[src/rtl/writeback_scoreboard.sv]
`default_nettype none
// ============================================================================
// Module   : writeback_scoreboard
// Purpose  : Merges ALU and long-unit results onto the single register-file
//            write port and stalls decode on hazards against pending long writes.
// Revision : 1.0 - initial release
// ============================================================================
module writeback_scoreboard #(
    parameter int XLEN     = 32,
    parameter int LQ_DEPTH = 2
) (
    input  logic            clk,
    input  logic            rst,
    input  logic            iss_valid_i,
    input  logic [4:0]      iss_rs1_addr_i,
    input  logic [4:0]      iss_rs2_addr_i,
    input  logic [4:0]      iss_rd_addr_i,
    input  logic            iss_rd_wen_i,
    input  logic            iss_long_i,
    output logic            iss_stall_o,
    input  logic            alu_valid_i,
    input  logic [4:0]      alu_rd_addr_i,
    input  logic [XLEN-1:0] alu_rd_data_i,
    input  logic            lu_valid_i,
    output logic            lu_ready_o,
    input  logic [4:0]      lu_rd_addr_i,
    input  logic [XLEN-1:0] lu_rd_data_i,
    output logic            rd_wen_o,
    output logic [4:0]      rd_addr_o,
    output logic [XLEN-1:0] rd_data_o,
    output logic [31:0]     pending_o
);

    localparam int c_ptr_w = (LQ_DEPTH > 1) ? $clog2(LQ_DEPTH) : 1;
    localparam int c_cnt_w = $clog2(LQ_DEPTH + 1);

    logic [4:0]         lq_addr_q [LQ_DEPTH];
    logic [XLEN-1:0]    lq_data_q [LQ_DEPTH];
    logic [c_ptr_w-1:0] wr_ptr_q, wr_ptr_d;
    logic [c_ptr_w-1:0] rd_ptr_q, rd_ptr_d;
    logic [c_cnt_w-1:0] count_q, count_d;

    logic               rd_wen_q, rd_wen_d;
    logic               rd_long_q, rd_long_d;
    logic [4:0]         rd_addr_q, rd_addr_d;
    logic [XLEN-1:0]    rd_data_q, rd_data_d;
    logic [31:0]        pending_q, pending_d;

    logic w_lq_full;
    logic w_lq_empty;
    logic w_hazard;
    logic w_iss_fire;
    logic w_enq;
    logic w_pop;
    logic w_alu_win;

    function automatic logic [c_ptr_w-1:0] ptr_inc(input logic [c_ptr_w-1:0] p);
        if (p == c_ptr_w'(LQ_DEPTH - 1)) begin
            return '0;
        end
        return p + 1'b1;
    endfunction

    assign w_lq_full  = (count_q == c_cnt_w'(LQ_DEPTH));
    assign w_lq_empty = (count_q == '0);

    assign w_hazard    = pending_q[iss_rs1_addr_i] | pending_q[iss_rs2_addr_i]
                       | (iss_rd_wen_i & pending_q[iss_rd_addr_i]);
    assign iss_stall_o = iss_valid_i && (w_hazard || w_lq_full);
    assign w_iss_fire  = iss_valid_i && !iss_stall_o;

    // Long results to x0 complete the handshake but never occupy a slot.
    assign lu_ready_o = !w_lq_full && !rst;
    assign w_enq      = lu_valid_i && lu_ready_o && (lu_rd_addr_i != 5'd0);

    // An ALU write to x0 is not a real write, so it yields the port.
    assign w_alu_win = alu_valid_i && (alu_rd_addr_i != 5'd0);
    assign w_pop     = !w_alu_win && !w_lq_empty;

    always_comb begin
        rd_wen_d  = 1'b0;
        rd_long_d = 1'b0;
        rd_addr_d = rd_addr_q;
        rd_data_d = rd_data_q;
        if (w_alu_win) begin
            rd_wen_d  = 1'b1;
            rd_addr_d = alu_rd_addr_i;
            rd_data_d = alu_rd_data_i;
        end else if (w_pop) begin
            rd_wen_d  = 1'b1;
            rd_long_d = 1'b1;
            rd_addr_d = lq_addr_q[rd_ptr_q];
            rd_data_d = lq_data_q[rd_ptr_q];
        end
    end

    always_comb begin
        wr_ptr_d = w_enq ? ptr_inc(wr_ptr_q) : wr_ptr_q;
        rd_ptr_d = w_pop ? ptr_inc(rd_ptr_q) : rd_ptr_q;
        count_d  = count_q;
        case ({w_enq, w_pop})
            2'b10:   count_d = count_q + 1'b1;
            2'b01:   count_d = count_q - 1'b1;
            default: count_d = count_q;
        endcase
    end

    // Clear lands on the edge the register file captures the long write;
    // the WAW stall keeps it from colliding with a set of the same bit.
    always_comb begin
        pending_d = pending_q;
        if (rd_wen_q && rd_long_q) begin
            pending_d[rd_addr_q] = 1'b0;
        end
        if (w_iss_fire && iss_long_i && iss_rd_wen_i) begin
            pending_d[iss_rd_addr_i] = 1'b1;
        end
        pending_d[0] = 1'b0;
    end

    always_ff @(posedge clk) begin
        if (rst) begin
            wr_ptr_q  <= '0;
            rd_ptr_q  <= '0;
            count_q   <= '0;
            rd_wen_q  <= 1'b0;
            rd_long_q <= 1'b0;
            rd_addr_q <= '0;
            rd_data_q <= '0;
            pending_q <= '0;
        end else begin
            wr_ptr_q  <= wr_ptr_d;
            rd_ptr_q  <= rd_ptr_d;
            count_q   <= count_d;
            rd_wen_q  <= rd_wen_d;
            rd_long_q <= rd_long_d;
            rd_addr_q <= rd_addr_d;
            rd_data_q <= rd_data_d;
            pending_q <= pending_d;
        end
    end

    always_ff @(posedge clk) begin
        if (w_enq) begin
            lq_addr_q[wr_ptr_q] <= lu_rd_addr_i;
            lq_data_q[wr_ptr_q] <= lu_rd_data_i;
        end
    end

    assign rd_wen_o  = rd_wen_q;
    assign rd_addr_o = rd_addr_q;
    assign rd_data_o = rd_data_q;
    assign pending_o = pending_q;

endmodule
`default_nettype wire
[config.mk]
export PLATFORM = ihp-sg13g2
export DESIGN_NAME = writeback_scoreboard
export DESIGN_NICKNAME = d
export VERILOG_FILES = /design/src/rtl/writeback_scoreboard.sv
export SDC_FILE = /design/constraint.sdc
export NUM_CORES = 1
export LEC_CHECK = 0
export ABC_AREA = 0
export BUFFER_PORTS_ARGS = -buffer_cell sg13g2_buf_2
export CORE_AREA = 25 25 194 197
export DETAILED_ROUTE_END_ITERATION = 12
export DIE_AREA = 0 0 219 222
export PLACE_DENSITY = 0.84
export SYNTH_ARGS = -nofsm -noshare
export SYNTH_HDL_FRONTEND = slang
export SYNTH_SLANG_ARGS = --single-unit
[constraint.sdc]
create_clock -name clk -period 2.2 [get_ports clk]
set_input_delay 0.33 -clock clk [delete_from_list [all_inputs] [get_ports clk]]
set_output_delay 0.33 -clock clk [all_outputs]
set_load 0.05 [all_outputs]
[ihp-sg13g2_excerpts/config.mk]
# Excerpt of ihp-sg13g2/config.mk
# A value set with ?= is a default, which the design's own settings replace.
export DONT_USE_CELLS += \
sg13g2_lgcp_1 \
sg13g2_sighold \
sg13g2_slgcp_1 \
sg13g2_dfrbp_2
export IO_PLACER_V ?= Metal2
export IO_PLACER_H ?= Metal3
export CORE_MARGIN ?= 17.5
export PLACE_DENSITY ?= 0.65
export MIN_ROUTING_LAYER    ?= Metal2
export MAX_ROUTING_LAYER    ?= Metal5
[ihp-sg13g2_excerpts/tech.lef]
# Excerpt of ihp-sg13g2/lef/sg13g2_tech.lef
LAYER Metal1
  TYPE ROUTING ;
  DIRECTION HORIZONTAL ;
  PITCH 0.42 ;
  WIDTH 0.16 ;
END Metal1
LAYER Metal2
  TYPE ROUTING ;
  DIRECTION VERTICAL ;
  PITCH 0.48 ;
  WIDTH 0.20 ;
END Metal2
LAYER Metal3
  TYPE ROUTING ;
  DIRECTION HORIZONTAL ;
  PITCH 0.42 ;
  WIDTH 0.20 ;
END Metal3
LAYER Metal4
  TYPE ROUTING ;
  DIRECTION VERTICAL ;
  PITCH 0.48 ;
  WIDTH 0.20 ;
END Metal4
LAYER Metal5
  TYPE ROUTING ;
  DIRECTION HORIZONTAL ;
  PITCH 0.42 ;
  WIDTH 0.20 ;
END Metal5
# Excerpt of ihp-sg13g2/lef/sg13g2_stdcell.lef
SITE CoreSite
  CLASS CORE ;
  SIZE 0.48 BY 3.78 ;
END CoreSite
[ihp-sg13g2_excerpts/setRC.tcl]
# Excerpt of ihp-sg13g2/setRC.tcl
# Resistance in kohm and capacitance in pF, per um of wire. Final timing uses extracted values instead.
set_layer_rc -layer Metal2 -resistance 2.53519E-03 -capacitance 1.69121E-04
set_layer_rc -layer Metal3 -resistance 1.54329E-03 -capacitance 1.82832E-04
set_layer_rc -layer Metal4 -resistance 6.31424E-04 -capacitance 1.66454E-04
set_layer_rc -layer Metal5 -resistance 6.84051E-04 -capacitance 8.57431E-05
set_wire_rc -signal -resistance 2.07259E-03 -capacitance 1.73072E-04
set_wire_rc -clock -resistance 2.48603E-03 -capacitance 1.44812E-04
[ihp-sg13g2_excerpts/cells.lib]
/* Excerpt of the cell library that the flow read, with its values unchanged. It holds, for a
   selection of cell families, the type with the most instances after synthesis of the first run.
   Some cells of the worst setup path after layout of the first run are included. Delay tables are
   given for some arcs of that path, cut to the rows and columns near its slews and loads. Where
   several tables fit an arc's edges, the slowest sets its delay; tables that set no delay on this
   path are left out. Further tables are examples, with their first few index points only. Other
   cells, attributes and tables are omitted. */
/* ihp-sg13g2/lib/sg13g2_stdcell_typ_1p20V_25C.lib */
library (sg13g2_stdcell_typ_1p20V_25C) {
  delay_model : table_lookup;
  capacitive_load_unit (1,pf);
  leakage_power_unit : "1pW";
  time_unit : "1ns";
  voltage_unit : "1V";
  nom_temperature : 25;
  nom_voltage : 1.2;
  operating_conditions (sg13g2_stdcell_typ_1p20V_25C) {
    process : 1;
    temperature : 25;
    voltage : 1.2;
  }
  lu_table_template (TIMING_DELAY_7x7ds1) {
    variable_1 : input_net_transition;
    variable_2 : total_output_net_capacitance;
  }
  power_lut_template (passive_POWER_7x1ds1) {
    variable_1 : input_transition_time;
  }
  cell (sg13g2_a22oi_1) {
    area : 10.8486;
    pin (Y) {
      direction : "output";
      function : "!((A1*A2)+(B1*B2))";
      timing () {
        related_pin : "B1";
        timing_sense : negative_unate;
        timing_type : combinational;
        when : "(A1 * !A2)";
        cell_rise (TIMING_DELAY_7x7ds1) {
          index_1 ("0.0186, 0.0966, 0.174");
          index_2 ("0.001, 0.0234");
          values ( \
            "0.0570122, 0.189285", \
            "0.0875936, 0.225227", \
            "0.108453, 0.259634" \
          );
        }
      }
    }
    pin (A1) {
      direction : "input";
      capacitance : 0.00310361;
      rise_capacitance : 0.00308057;
      fall_capacitance : 0.00312665;
    }
    pin (A2) {
      direction : "input";
      capacitance : 0.00309569;
      rise_capacitance : 0.00314706;
      fall_capacitance : 0.00304433;
    }
    pin (B1) {
      direction : "input";
      capacitance : 0.00303787;
      rise_capacitance : 0.00317505;
      fall_capacitance : 0.0029007;
    }
    pin (B2) {
      direction : "input";
      capacitance : 0.00301539;
      rise_capacitance : 0.00307879;
      fall_capacitance : 0.002952;
    }
  }
  cell (sg13g2_buf_2) {
    area : 9.072;
    pin (X) {
      direction : "output";
      function : "A";
      timing () {
        related_pin : "A";
        timing_sense : positive_unate;
        timing_type : combinational;
        cell_rise (TIMING_DELAY_7x7ds1) {
          index_1 ("0.0186, 0.0966, 0.174");
          index_2 ("0.0468, 0.078");
          values ( \
            "0.126202, 0.169967", \
            "0.164723, 0.20844", \
            "0.190429, 0.234213" \
          );
        }
        cell_fall (TIMING_DELAY_7x7ds1) {
          index_1 ("0.0186, 0.0966, 0.174");
          index_2 ("0.0468, 0.078, 0.1296");
          values ( \
            "0.122568, 0.157706, 0.215185", \
            "0.160149, 0.195372, 0.252816", \
            "0.185907, 0.221283, 0.278717" \
          );
        }
      }
    }
    pin (A) {
      direction : "input";
      capacitance : 0.00261926;
      rise_capacitance : 0.002663;
      fall_capacitance : 0.00257552;
    }
  }
  cell (sg13g2_dfrbpq_1) {
    area : 48.9888;
    cell_leakage_power : 510.516;
    pin (Q) {
      direction : "output";
      function : "IQ";
    }
    pin (CLK) {
      direction : "input";
      capacitance : 0.00276968;
      rise_capacitance : 0.00296935;
      fall_capacitance : 0.00253673;
      internal_power () {
        rise_power (passive_POWER_7x1ds1) {
          index_1 ("0.0186, 0.0966, 0.174");
          values ( \
            "0.0110468, 0.0106605, 0.0106869" \
          );
        }
      }
    }
    pin (D) {
      direction : "input";
      capacitance : 0.00141962;
      rise_capacitance : 0.00140953;
      fall_capacitance : 0.00142972;
    }
    pin (RESET_B) {
      direction : "input";
      capacitance : 0.00508666;
      rise_capacitance : 0.00509659;
      fall_capacitance : 0.00507838;
    }
    ff (IQ,IQN) {
      clear : "RESET_B'";
      clocked_on : "CLK";
      next_state : "D";
    }
  }
  cell (sg13g2_mux2_1) {
    area : 18.144;
    cell_leakage_power : 246.339;
    pin (X) {
      direction : "output";
      function : "(!S*A0)+(S*A1)";
      timing () {
        related_pin : "A1";
        timing_sense : positive_unate;
        timing_type : combinational;
        cell_fall (TIMING_DELAY_7x7ds1) {
          index_1 ("0.0186, 0.0966");
          index_2 ("0.001, 0.0234");
          values ( \
            "0.0969935, 0.171768", \
            "0.128675, 0.204437" \
          );
        }
      }
    }
    pin (A0) {
      direction : "input";
      capacitance : 0.00278055;
      rise_capacitance : 0.00282301;
      fall_capacitance : 0.00273808;
    }
    pin (A1) {
      direction : "input";
      capacitance : 0.00288461;
      rise_capacitance : 0.0029269;
      fall_capacitance : 0.00284232;
    }
    pin (S) {
      direction : "input";
      capacitance : 0.00505031;
      rise_capacitance : 0.00509659;
      fall_capacitance : 0.00500403;
    }
  }
  cell (sg13g2_mux4_1) {
    area : 38.1024;
    pin (X) {
      direction : "output";
      function : "(A0*(!S0*!S1))+(A1*(S0*!S1))+(A2*(!S0*S1))+(A3*(S0*S1))";
      timing () {
        related_pin : "S0";
        timing_sense : negative_unate;
        timing_type : combinational;
        when : "(A2 * !A3 * S1)";
        cell_fall (TIMING_DELAY_7x7ds1) {
          index_1 ("0.0966, 0.174");
          index_2 ("0.001, 0.0234, 0.039");
          values ( \
            "0.234428, 0.315231, 0.355565", \
            "0.259685, 0.3404, 0.380296" \
          );
        }
      }
    }
    pin (A0) {
      direction : "input";
      capacitance : 0.0027824;
      rise_capacitance : 0.00282588;
      fall_capacitance : 0.00273892;
    }
    pin (A1) {
      direction : "input";
      capacitance : 0.00275974;
      rise_capacitance : 0.00280055;
      fall_capacitance : 0.00271894;
    }
    pin (A2) {
      direction : "input";
      capacitance : 0.00278105;
      rise_capacitance : 0.0028228;
      fall_capacitance : 0.0027393;
    }
    pin (A3) {
      direction : "input";
      capacitance : 0.00284281;
      rise_capacitance : 0.00288339;
      fall_capacitance : 0.00280222;
    }
    pin (S0) {
      direction : "input";
      capacitance : 0.00824878;
      rise_capacitance : 0.00983066;
      fall_capacitance : 0.0066669;
    }
    pin (S1) {
      direction : "input";
      capacitance : 0.00501805;
      rise_capacitance : 0.0050733;
      fall_capacitance : 0.0049628;
    }
  }
  cell (sg13g2_nand2_1) {
    area : 7.2576;
    cell_leakage_power : 81.2456;
    pin (Y) {
      direction : "output";
      function : "!(A*B)";
    }
    pin (A) {
      direction : "input";
      capacitance : 0.00288593;
      rise_capacitance : 0.00292764;
      fall_capacitance : 0.00284422;
    }
    pin (B) {
      direction : "input";
      capacitance : 0.00297812;
      rise_capacitance : 0.00309603;
      fall_capacitance : 0.0028602;
    }
  }
  cell (sg13g2_o21ai_1) {
    area : 9.072;
    cell_leakage_power : 126.64;
    pin (Y) {
      direction : "output";
      function : "!((A1+A2)*B1)";
    }
    pin (A1) {
      direction : "input";
      capacitance : 0.00337155;
      rise_capacitance : 0.00346418;
      fall_capacitance : 0.00327892;
    }
    pin (A2) {
      direction : "input";
      capacitance : 0.0033406;
      rise_capacitance : 0.00352754;
      fall_capacitance : 0.00315366;
    }
    pin (B1) {
      direction : "input";
      capacitance : 0.00320963;
      rise_capacitance : 0.00329962;
      fall_capacitance : 0.00311964;
    }
  }
  cell (sg13g2_or3_1) {
    area : 12.7008;
    pin (X) {
      direction : "output";
      function : "(A+B+C)";
      timing () {
        related_pin : "A";
        timing_sense : positive_unate;
        timing_type : combinational;
        cell_fall (TIMING_DELAY_7x7ds1) {
          index_1 ("0.0186, 0.0966, 0.174");
          index_2 ("0.001, 0.0234");
          values ( \
            "0.132965, 0.207909", \
            "0.159973, 0.235072", \
            "0.178827, 0.255109" \
          );
        }
      }
    }
    pin (A) {
      direction : "input";
      capacitance : 0.00259423;
      rise_capacitance : 0.00260481;
      fall_capacitance : 0.00258366;
    }
    pin (B) {
      direction : "input";
      capacitance : 0.00252763;
      rise_capacitance : 0.00256438;
      fall_capacitance : 0.00249088;
    }
    pin (C) {
      direction : "input";
      capacitance : 0.00240308;
      rise_capacitance : 0.00249939;
      fall_capacitance : 0.00230678;
    }
  }
}
# Use of the excerpt's cells after synthesis of the first run
# cell count total_area_um2
set synth_cells_by_type {}
lappend synth_cells_by_type {dfrbpq_1 149 7299.3}
lappend synth_cells_by_type {nand2_1 123 892.7}
lappend synth_cells_by_type {o21ai_1 106 961.6}
lappend synth_cells_by_type {mux2_1 103 1868.8}
lappend synth_cells_by_type {buf_2 16 145.2}
lappend synth_cells_by_type {mux4_1 9 342.9}
lappend synth_cells_by_type {a22oi_1 3 32.5}
lappend synth_cells_by_type {or3_1 2 25.4}
lappend synth_cells_by_type {{other types (24)} 399 3772.1}
lappend synth_cells_by_type {total 910 15340.6}

# Slew, load and delay along the final worst setup path of the first run
# Extracted parasitics: loads include the wires, and delays are computed at the effective capacitance, not at the whole load.
dict set report layout_path_start {
  kind {input to output}
  port_arrival_ns 0.3300
}
# cell pins edges input_wire_delay_ns input_slew_ns fanout load_cap_pF cell_delay_ns t_out_ns
set layout_path_arcs {}
lappend layout_path_arcs {buf_2 A->X rise->rise 0.0000 0.0001 8 0.0558 0.1287 0.4587}
lappend layout_path_arcs {buf_2 A->X rise->rise 0.0008 0.1201 4 0.0478 0.1736 0.6331}
lappend layout_path_arcs {mux4_1 S0->X rise->fall 0.0009 0.1047 1 0.0072 0.2594 0.8934}
lappend layout_path_arcs {mux2_1 A1->X fall->fall 0.0001 0.0498 1 0.0038 0.1192 1.0126}
lappend layout_path_arcs {a22oi_1 B1->Y fall->rise 0.0000 0.0375 2 0.0157 0.1519 1.1646}
lappend layout_path_arcs {a21oi_1 A1->Y rise->fall 0.0003 0.1643 1 0.0049 0.1060 1.2709}
lappend layout_path_arcs {or3_1 A->X fall->fall 0.0000 0.0715 1 0.0084 0.1761 1.4471}
lappend layout_path_arcs {buf_2 A->X fall->fall 0.0002 0.0491 1 0.0542 0.1448 1.5920}
dict set report layout_path_end {
  arrival_ns 1.5933
  required_time_ns 1.8700
  path_slack_ns 0.2767
}

==> results of run 1 <==
==> power breakdown <==
part	switching, W	internal, W
registers	0.000168	0.00426
logic	0.000628	0.000519
clock network	0.000955	0.00217
==> through the flow <==
step	std cells	cell area [sq um]
after floorplan	1058	16400
after global placement	1237	17800
after detailed placement	1237	17800
after CTS	1297	19400
after global routing	1297	19400
final	1297	19400
==> cell type report <==
class / count / area, sq um
Fill cell: 1323 / 9270
Clock buffer: 49 / 1500
Multi-Input combinational cell: 661 / 7120
Clock inverter: 11 / 59.9
Sequential cell: 149 / 7300
Inverter: 10 / 54.4
Tie cell: 150 / 1090
Timing Repair Buffer: 267 / 2260
==> flip-flops by register name (all words and copies together), names as in the netlist, named ones only <==
register	count
count_q	2
lq_addr_q	10
lq_data_q	64
pending_o	31
rd_addr_o	5
rd_data_o	32
rd_long_q	1
rd_ptr_q	1
rd_wen_o	1
wr_ptr_q	1
==> layer usage <==
layer   vias to the layer above  global-route usage [%]  share of wire [%]
Metal1                     3928                       -                  -
Metal2                     3471                    25.8                 52
Metal3                      336                    14.2                 42
Metal4                        0                   0.413                6.0
Metal5                        -                       0                  0
==> worst max-delay path, cell delays in order <==
cell and delay [ns]:
buf_2 0.13, buf_2 0.17, mux4_1 0.26, mux2_1 0.12, a22oi_1 0.15, a21oi_1 0.11
or3_1 0.18, buf_2 0.14
==> final timing paths <==
kind / slack (ns) / startpoint / end
worst max-delay path: 0.28 / iss_rs1_addr_i[1] / iss_stall_o
worst min-delay path: 0.13 / alu_rd_data_i[23] / rd_data_o[23]
worst max register to register: 0.39 / count_q[1] / lq_data_q[0][3]
worst min register to register: 0.31 / lq_data_q[0][14] / lq_data_q[0][14]
==> kinds of logic (layout without fill, tap and decap cells) <==
kind of cell / Yosys count / count (layout) / share of synthesized area, %
and+or+nand+nor: 353 / 353 / 20.2
buffers and inverters: 98 / 337 / 5.91
other: 2 / 150 / 0.0946
DFF: 149 / 149 / 47.6
muxes: 112 / 112 / 14.4
xor gates and xnor gates: 4 / 4 / 0.378
AOI/OAI and AO/OA: 192 / 192 / 11.4
==> cell usage after synthesis <==
cell and n:
nor4_1 36, mux2_1 103, nand4_1 9, tielo 1, xor2_1 2, tiehi 1
buf_4 6, or4_1 2, nand3_1 43, nor4_2 3, a21oi_1 82, o21ai_1 106
buf_2 16, and2_1 5, dfrbpq_1 149, inv_1 10, nor2b_2 1, nand2_1 123
xnor2_1 2, nand3b_1 6, nor2b_1 77, buf_16 2, nor2_1 25, or2_1 4
buf_8 4, or3_1 2, mux4_1 9, nor3_1 7, a22oi_1 3, nand2b_1 10
buf_1 60, a221oi_1 1
==> metrics.md, run 1 <==
| Metric | Value |
|---|---|
| Critical path class | `in2out` |
| Worst-path fanout max | `8` |
| PostCTS Resize Cnt | `0` |
| Final ANT Viol Nets | `0` |
| Slew Limit Fails | `0` |
| Post-synthesis cell count | `910` |
| DRT Pass-1 Iters | `5` |
| Worst IR Drop VDD | `8.20 mV` |
| Setup repair bufs after CTS | `0` |
| Detail Placement HPWL | `27300 um` |
| Yosys warns | `1` |
| Initial antenna violation count | `0` |
| Metal4 Wirelength | `2140 um` |
| Crit path time final | `1.92 ns` |
| Synth cell types | `32` |
| Grt ovf | `0` |
| Worst hold slack | `0.127 ns` |
| Slew HR | `70.2%` |
| Kind of end point of the critical path | `output port` |
| Post-Syn Area | `0.0153 sq mm` |
| 1st-iter DRT viols | `486` |
| Yosys top cell area share | `47.6%` |
| CTS tree | `done` |
| FF-to-FF path depth | `7` |
| Final #Nets | `1384` |
| Vias in the first global route | `7649` |
| PortBufs | `166` |
| Hold buffer count at cts | `0` |
| Antenna cells | `0` |
| Synth-to-layout area growth | `26.4%` |
| Worst setup margin | `0.277 ns` |
| Avg Cell Area, Syn | `16.9 sq um` |
| Pins over their fanout limit | `1` |
| First-pass GRT wire length | `53900 um` |
| Fmax | `0.520 GHz` |
| Via count | `7735` |
| Vias per cell | `5.96` |
| Largest net degree at the start of global routing | `17` |
| Arr. time, crit path | `1.59 ns` |
| Total wire length | `35600 um` |
| Skew final | `0.00545 ns` |
| Full die area | `0.0486 sq mm` |
| Clock sinks | `149` |
| Min-delay worst type | `in2reg` |
| Min-Delay Path Depth | `3` |
| Final setup viols | `0` |
| H-tree levels | `5` |
| Metal2 wire length | `18700 um` |
| FP Rows | `45` |
| Final Wtd Congestion | `0.559` |
| Post-route DRC | `0` |
| Worst skew pair latency | `0.37 ns` |
| Leakage | `718 nW` |
| Period utilization | `87.4%` |
| Critical Path Start Type | `primary input` |
| Tap cells | `0` |
| # IOs | `168` |
| Req. time, crit path | `1.87 ns` |
| Routed len/inst | `27.5 um` |
| Final Hold Viols | `0` |
| Bufs on Longest Clock Path | `3` |
| WL Metal3 | `14800 um` |
| Post-synthesis sequential area ratio | `47.6%` |
| Placement Setup Slack | `0.173 ns` |
| Top cell type by total area after synthesis | `dfrbpq_1` |
| Core ar. | `0.0287 sq mm` |
| Initial Utilization | `53.5%` |
| Failing checks | `fanout limit` |
| Outcome | `finished with violations` |
| Clk root buf | `buf_8` |
| Total Power | `0.00870 W` |
| Clk pin slew, worst setup/hold paths | `0.03 ns` |
| Final core utilization | `67.6%` |
| Top cells by area, synth | `dfrbpq_1 (48%), mux2_1 (12%), o21ai_1 (6.3%), nand2_1 (5.8%), a21oi_1 (4.8%)` |
| Total track usage | `9.75%` |
| Yosys reg bits | `149` |
| Least-Margin Pin Slew | `0.748 ns` |
| Die Wd | `219 um` |
| Total CTS buffers | `49` |
| RSZ-0062 raised after global routing | `no` |
| Most frequent cells in the layout | `buf_2 (174), dfrbpq_1 (149), tiehi (149)` |
| Cell Pwr Density | `449 mW/mm^2` |
| Die height | `222 um` |
| Commonest non-fill, non-tap cell in the layout | `buf_2` |
| Layout cell share with drive strength beyond 1 | `17.6%` |
| Max-cap violations | `0` |
| Post-Route Setup TNS | `0 ns` |
Power figures use the tool's default switching activity.
==> run 2: changes to the inputs <==
RECOVER_POWER = 100   (was unset)
==> run 2 against run 1 <==
The flow still finishes with violations (fanout limit). Non-clock buffer count did not move. Design area down 0.81%. Clock power barely moved. Total power fell by 0.16%. Sequential share of layout area rose by 0.31 points. Sequential power barely moved. First-iteration DRC count increased by 3.9%. Setup slack lost 0.086 ns. Clock skew up 0.0012 ns. Core utilization is 0.54 points lower. Fmax fell by 4.3%. Critical endpoint unchanged.
==> metrics.md, run 2 (same netlist as run 1, synthesis figures left out) <==
| Metric | Value |
|---|---|
| PortBufs | `166 (unchanged)` |
| Placed cells | `1237 (unchanged)` |
| Arr. time, crit path | `1.68 ns (+0.09 ns)` |
| Crit path from | `iss_rs1_addr_i[1]` |
| Final Hold Viols | `0 (unchanged)` |
| 1st-iter DRT viols | `505 (+3.9%)` |
| Worst-path fanout max | `8 (unchanged)` |
| Detail Placement HPWL | `27300 um (unchanged)` |
| Commonest non-fill, non-tap cell in the layout | `buf_1` |
| CTS tree | `done` |
| Core ar. | `0.0287 sq mm (unchanged)` |
| FP Rows | `45 (unchanged)` |
| Leakage | `718 nW (about the same)` |
| Worst IR Drop VDD | `8.22 mV (+0.21%)` |
| Critical path's largest stage delay | `0.29 ns (+0.03 ns)` |
| Critical path class | `in2out` |
| Skew final | `0.00667 ns (+0.00122 ns)` |
| Synth-to-layout area growth | `25.4%` |
| Critical path destination | `iss_stall_o` |
| Req. time, crit path | `1.87 ns (about the same)` |
| Initial Utilization | `53.5% (unchanged)` |
| Antenna cells | `0 (unchanged)` |
| Most frequent CP cell | `buf_2` |
| First-pass GRT wire length | `53900 um (unchanged)` |
| Layout cell share with drive strength beyond 1 | `11.6% (-6.0 points)` |
| Clock sinks | `149 (unchanged)` |
| Critical Path Start Type | `primary input` |
| Failing checks | `fanout limit` |
| Post-route DRC | `0 (unchanged)` |
| H-tree levels | `5 (unchanged)` |
| Total Power | `0.00869 W (-0.16%)` |
| # IOs | `168 (unchanged)` |
| Max-cap violations | `0 (unchanged)` |
| Outcome | `finished with violations` |
| Worst path slowest cell | `mux4_1` |
| FF-to-FF setup slack | `0.29 ns (-0.10 ns)` |
| Bufs on Longest Clock Path | `3 (unchanged)` |
| Min-delay worst type | `in2reg` |
| Cell Pwr Density | `452 mW/mm^2 (+0.65%)` |
| Critical Path, Cell by Cell | `buf_2, buf_1, mux4_1, mux2_1, a22oi_1, a21oi_1, or3_1, buf_2` |
| Vias per cell | `5.98 (+0.19%)` |
| DRT Pass-1 Iters | `5 (unchanged)` |
| Die height | `222 um (unchanged)` |
| Initial antenna violation count | `0 (unchanged)` |
| Kind of end point of the critical path | `output port` |
| Largest net degree at the start of global routing | `17 (unchanged)` |
| FF-to-FF End | `lq_data_q[0][3]` |
| Via count | `7750 (+0.19%)` |
| Reg2Reg Launch Point | `count_q[1]` |
| Most frequent cells in the layout | `buf_1 (169), dfrbpq_1 (149), tiehi (149)` |
| Full die area | `0.0486 sq mm (unchanged)` |
| Fmax | `0.498 GHz (-4.3%)` |
| Largest register FFs | `64 (unchanged)` |
| Die Wd | `219 um (unchanged)` |
| Setup repair bufs after CTS | `0 (unchanged)` |
| Vias in the first global route | `7649 (unchanged)` |
| Period utilization | `91.3% (+3.9 points)` |
| Final setup viols | `0 (unchanged)` |
| Tap cells | `0 (unchanged)` |
| Total CTS buffers | `49 (unchanged)` |
| PostCTS Resize Cnt | `0 (unchanged)` |
| Final ANT Viol Nets | `0 (unchanged)` |
| Total track usage | `9.75% (unchanged)` |
| Largest Register | `lq_data_q` |
| FF-to-FF path depth | `7 (unchanged)` |
| Least-Margin Pin Slew | `0.712 ns (-0.0357 ns)` |
| Routed len/inst | `27.4 um (-0.23%)` |
| RSZ-0062 raised after global routing | `no` |
| Clk pin slew, worst setup/hold paths | `0.03 ns (about the same)` |
| Final #Nets | `1384 (unchanged)` |
| Final std cells w/o fill | `1297 (unchanged)` |
| Final Wtd Congestion | `0.559 (unchanged)` |
| Slew Limit Fails | `0 (unchanged)` |
| Hold buffer count at cts | `0 (unchanged)` |
| Slew HR | `71.6% (+1.4 points)` |
| Worst skew pair latency | `0.37 ns (about the same)` |
| Crit path time final | `2.01 ns (+0.0859 ns)` |
| Grt ovf | `0 (unchanged)` |
| Post-Route Setup TNS | `0 ns (unchanged)` |
| Total wire length | `35500 um (-0.23%)` |
| Pins over their fanout limit | `1 (unchanged)` |
| Clk root buf | `buf_8` |
run 2: how the worst min path moves through the flow:
stage               slack, ns          endpoint  cells past startpoint               from
floorplan                0.30   lq_addr_q[0][1]                      1    lq_addr_q[0][1]
global placement         0.31  lq_data_q[0][27]                      1   lq_data_q[0][27]
detailed placement       0.31   lq_addr_q[0][2]                      1    lq_addr_q[0][2]
CTS                      0.10      rd_data_o[7]                      3   alu_rd_data_i[7]
global route             0.09     rd_data_o[29]                      3  alu_rd_data_i[29]
finish                   0.13     rd_data_o[17]                      3  alu_rd_data_i[17]
run 2: final cells by class:
class	count	area [sq um]
Fill cell	1360	9430
Sequential cell	149	7300
Multi-Input combinational cell	661	7110
Timing Repair Buffer	267	2120
Clock buffer	49	1500
Tie cell	150	1090
Clock inverter	11	59.9
Inverter	10	54.4
run 2: critical path, delay by kind of cell:
kind            cells  cell delay, ns
simple gates        1            0.18
buf+inv             3            0.51
mux                 2            0.41
compound gates      2            0.25
run 2: report_power, final:
part	switching, W	internal, W	total [W]
Clock	0.000960	0.00217	0.00313
Combinational	0.000626	0.000503	0.00113
Sequential	0.000167	0.00426	0.00443
Total	0.00175	0.00693	0.00869
run 2: stage by stage:
step | setup slack, ns | hold WS (ns) | instance area [sq um] | utilization, %
global route | 0.0976 | 0.0915 | 19200 | 67.1
floorplan | 0.430 | 0.297 | 16400 | -
detailed placement | 0.173 | 0.307 | 17800 | 62.2
global placement | 0.230 | 0.306 | 17800 | 62.2
CTS | 0.267 | 0.104 | 19400 | 67.6
finish | 0.191 | 0.126 | 19200 | 67.1
run 2: per-layer routing:
metal | up-vias | track usage, % | wire (um)
Metal5 | - | 0 | 8
Metal3 | 347 | 14.2 | 14700
Metal1 | 3931 | - | -
Metal4 | 2 | 0.413 | 2200
Metal2 | 3470 | 25.8 | 18600
==> run 3: changes to the inputs <==
--- a/config.mk
+++ b/config.mk
@@ -12,4 +12,5 @@
 export DIE_AREA = 0 0 219 222
-export PLACE_DENSITY = 0.84
+export PLACE_DENSITY = 0.85
 export RECOVER_POWER = 100
+export SLEW_MARGIN = 20
 export SYNTH_ARGS = -nofsm -noshare
--- a/constraint.sdc
+++ b/constraint.sdc
@@ -3,2 +3,2 @@
 set_output_delay 0.33 -clock clk [all_outputs]
-set_load 0.05 [all_outputs]
+set_load 0.02 [all_outputs]
==> run 3 against run 2 <==
Sequential power about the same. Global-route usage decreased by 0.084 points. Combinational power decreased by 8%. Final cell count decreased by 0.54%. Count of clock-buffer cells in the layout unchanged. Design area decreased by 0.24%. Fmax increased by 2.4%. Register-to-register slack improved by 0.08 ns. The run still ends with fanout limit unresolved. Flip-flop and latch count unchanged. Sequential share of layout area increased by 0.090 points.
==> metrics.md, run 3 (same netlist as run 1, synthesis figures left out) <==
| Metric | Value |
|---|---|
| Final #Nets | `1377 (-0.51%)` |
| Die Wd | `219 um (unchanged)` |
| Setup repair bufs after CTS | `0 (unchanged)` |
| Antenna cells | `0 (unchanged)` |
| Largest net degree at the start of global routing | `17 (unchanged)` |
| Outcome | `finished with violations` |
| Clock sinks | `149 (unchanged)` |
| Final setup viols | `0 (unchanged)` |
| Grt ovf | `0 (unchanged)` |
| Initial Utilization | `53.5% (unchanged)` |
| Critical Path Start Type | `primary input` |
| Final core utilization | `66.9% (-0.16 points)` |
| Max-cap violations | `0 (unchanged)` |
| Tap cells | `0 (unchanged)` |
| Post-route DRC | `0 (unchanged)` |
| Critical path class | `in2out` |
| Clk root buf | `buf_8` |
| Core ar. | `0.0287 sq mm (unchanged)` |
| Final Hold Viols | `0 (unchanged)` |
| Skew final | `0.0140 ns (+0.00732 ns)` |
| Routed len/inst | `27.6 um (+0.94%)` |
| 1st-iter DRT viols | `661 (+31%)` |
| RSZ-0062 raised after global routing | `no` |
| Least-Margin Pin Slew | `0.646 ns (-0.0655 ns)` |
| Min-delay worst type | `in2reg` |
| # IOs | `168 (unchanged)` |
| Detail Placement HPWL | `27400 um (+0.36%)` |
| Slew HR | `74.2% (+2.6 points)` |
| Sw Share | `19.5% (-0.72 points)` |
| Sequential Power Share | `51.5% (+0.5 points)` |
| Metal2 wire length | `18700 um (+0.70%)` |
| Failing checks | `fanout limit` |
| Net Switching | `0.00167 W (-4.5%)` |
| Req. time, crit path | `1.87 ns (about the same)` |
| Total CTS buffers | `49 (unchanged)` |
| Critical path's largest stage delay | `0.23 ns (-0.06 ns)` |
| DRT Pass-1 Iters | `5 (unchanged)` |
| Largest Register | `lq_data_q` |
| FP Rows | `45 (unchanged)` |
| Vias in the first global route | `7568 (-1.1%)` |
| WL Metal3 | `15000 um (+2.2%)` |
| Final ANT Viol Nets | `0 (unchanged)` |
| Final Wtd Congestion | `0.563 (+0.84%)` |
| Clk pin slew, worst setup/hold paths | `0.02 ns (about the same)` |
| Leakage | `708 nW (-1.3%)` |
| Total wire length | `35700 um (+0.39%)` |
| Worst hold slack | `0.127 ns (+0.00134 ns)` |
| Worst-path fanout max | `8 (unchanged)` |
| PostCTS Resize Cnt | `0 (unchanged)` |
| Cell Pwr Density | `448 mW/mm^2 (-0.76%)` |
| PortBufs | `166 (unchanged)` |
| Worst skew pair latency | `0.37 ns (about the same)` |
| Power share of the combinational group | `12.1% (-0.9 points)` |
| Die height | `222 um (unchanged)` |
| Initial antenna violation count | `0 (unchanged)` |
| Most frequent CP cell | `buf_1` |
| Layout cell share with drive strength beyond 1 | `11.5% (-0.092 points)` |
| Worst path slowest cell | `buf_1` |
| Commonest non-fill, non-tap cell in the layout | `buf_1` |
| Via count | `7748 (-0.026%)` |
| Metal4 Wirelength | `1870 um (-15%)` |
| Largest register FFs | `64 (unchanged)` |
| Full die area | `0.0486 sq mm (unchanged)` |
| First-pass GRT wire length | `53400 um (-0.84%)` |
| Period utilization | `89.2% (-2.1 points)` |
| Post-Route Setup TNS | `0 ns (unchanged)` |
| Most frequent cells in the layout | `buf_1 (165), dfrbpq_1 (149), tiehi (149)` |
| Kind of end point of the critical path | `output port` |
| Slew Limit Fails | `0 (unchanged)` |
| Clock network fraction of total power | `36.4% (+0.4 points)` |
| Vias per cell | `6.01 (+0.52%)` |
| Max layer used | `Metal5` |
| Crit path time final | `1.96 ns (-0.0463 ns)` |
| Critical Path, Cell by Cell | `buf_1, buf_1, mux2_1, nand4_1, nand3_1, nor4_2, a21oi_1, or3_1, buf_2` |
| Fmax | `0.509 GHz (+2.4%)` |
| Arr. time, crit path | `1.63 ns (-0.05 ns)` |
| Internal | `0.00693 W (-0.10%)` |
| H-tree levels | `5 (unchanged)` |
| Total track usage | `9.66% (-0.084 points)` |
| Pins over their fanout limit | `1 (unchanged)` |
| Synth-to-layout area growth | `25.1%` |
| Worst IR Drop VDD | `6.85 mV (-17%)` |
| Bufs on Longest Clock Path | `3 (unchanged)` |
| CTS tree | `done` |
| Hold buffer count at cts | `0 (unchanged)` |
[run 3: cell types whose count changed in the layout (fill, tap and decap cells not counted)]
| cell | change |
|---|---|
| nor4_1 | -1 |
| buf_1 | -4 |
| nor4_2 | +1 |
| buf_2 | -3 |
[run 3: layer usage]
layer,up-vias,track usage (%)
Metal1,3911,-
Metal2,3495,25.4
Metal3,336,14.3
Metal4,6,0.339
Metal5,-,0
[run 3: through the flow]
stage                     power (W)  instances  area [sq um]  setup WS [ns]
after detailed placement    0.00549       1230         17800          0.243
final                       0.00860       1290         19200          0.237
after global routing        0.00889       1290         19200         0.0971
after floorplan             0.00516       1058         16400          0.506
after global placement      0.00544       1230         17800          0.301
after CTS                   0.00863       1290         19300          0.258
[run 3: power groups by stage]
stage	clock network [W]	registers, W	logic, W
6_report	0.00313	0.00443	0.00104
5_1_grt	0.00328	0.00447	0.00114
4_1_cts	0.00315	0.00444	0.00105
3_5_place_dp	0	0.00446	0.00103
3_3_place_gp	0	0.00444	0.00100
2_1_floorplan	0	0.00443	0.000735
[run 3: final timing paths]
path	from	endpoint	slack, ns	cells past startpoint
max reg2reg	count_q[1]	lq_data_q[0][13]	0.37	6
min reg2reg	lq_data_q[0][15]	lq_data_q[0][15]	0.31	1
min	alu_rd_data_i[6]	rd_data_o[6]	0.13	3
max	iss_rd_addr_i[1]	iss_stall_o	0.24	9
[run 3: cell type report]
type	instances	area [sq um]
multi-input combinational	661	7120
inverter	10	54.4
sequential	149	7300
tie	150	1090
timing repair buffer	260	2060
fill	1420	9470
clock inverter	11	59.9
clock buffer	49	1500
[run 3: worst max-delay path, delay by kind of cell]
kind	cells	cell delay, ns
AO/OA/AOI/OAI	1	0.12
buffers and inverters	3	0.46
multiplexers	1	0.21
AND/OR/NAND/NOR	4	0.52
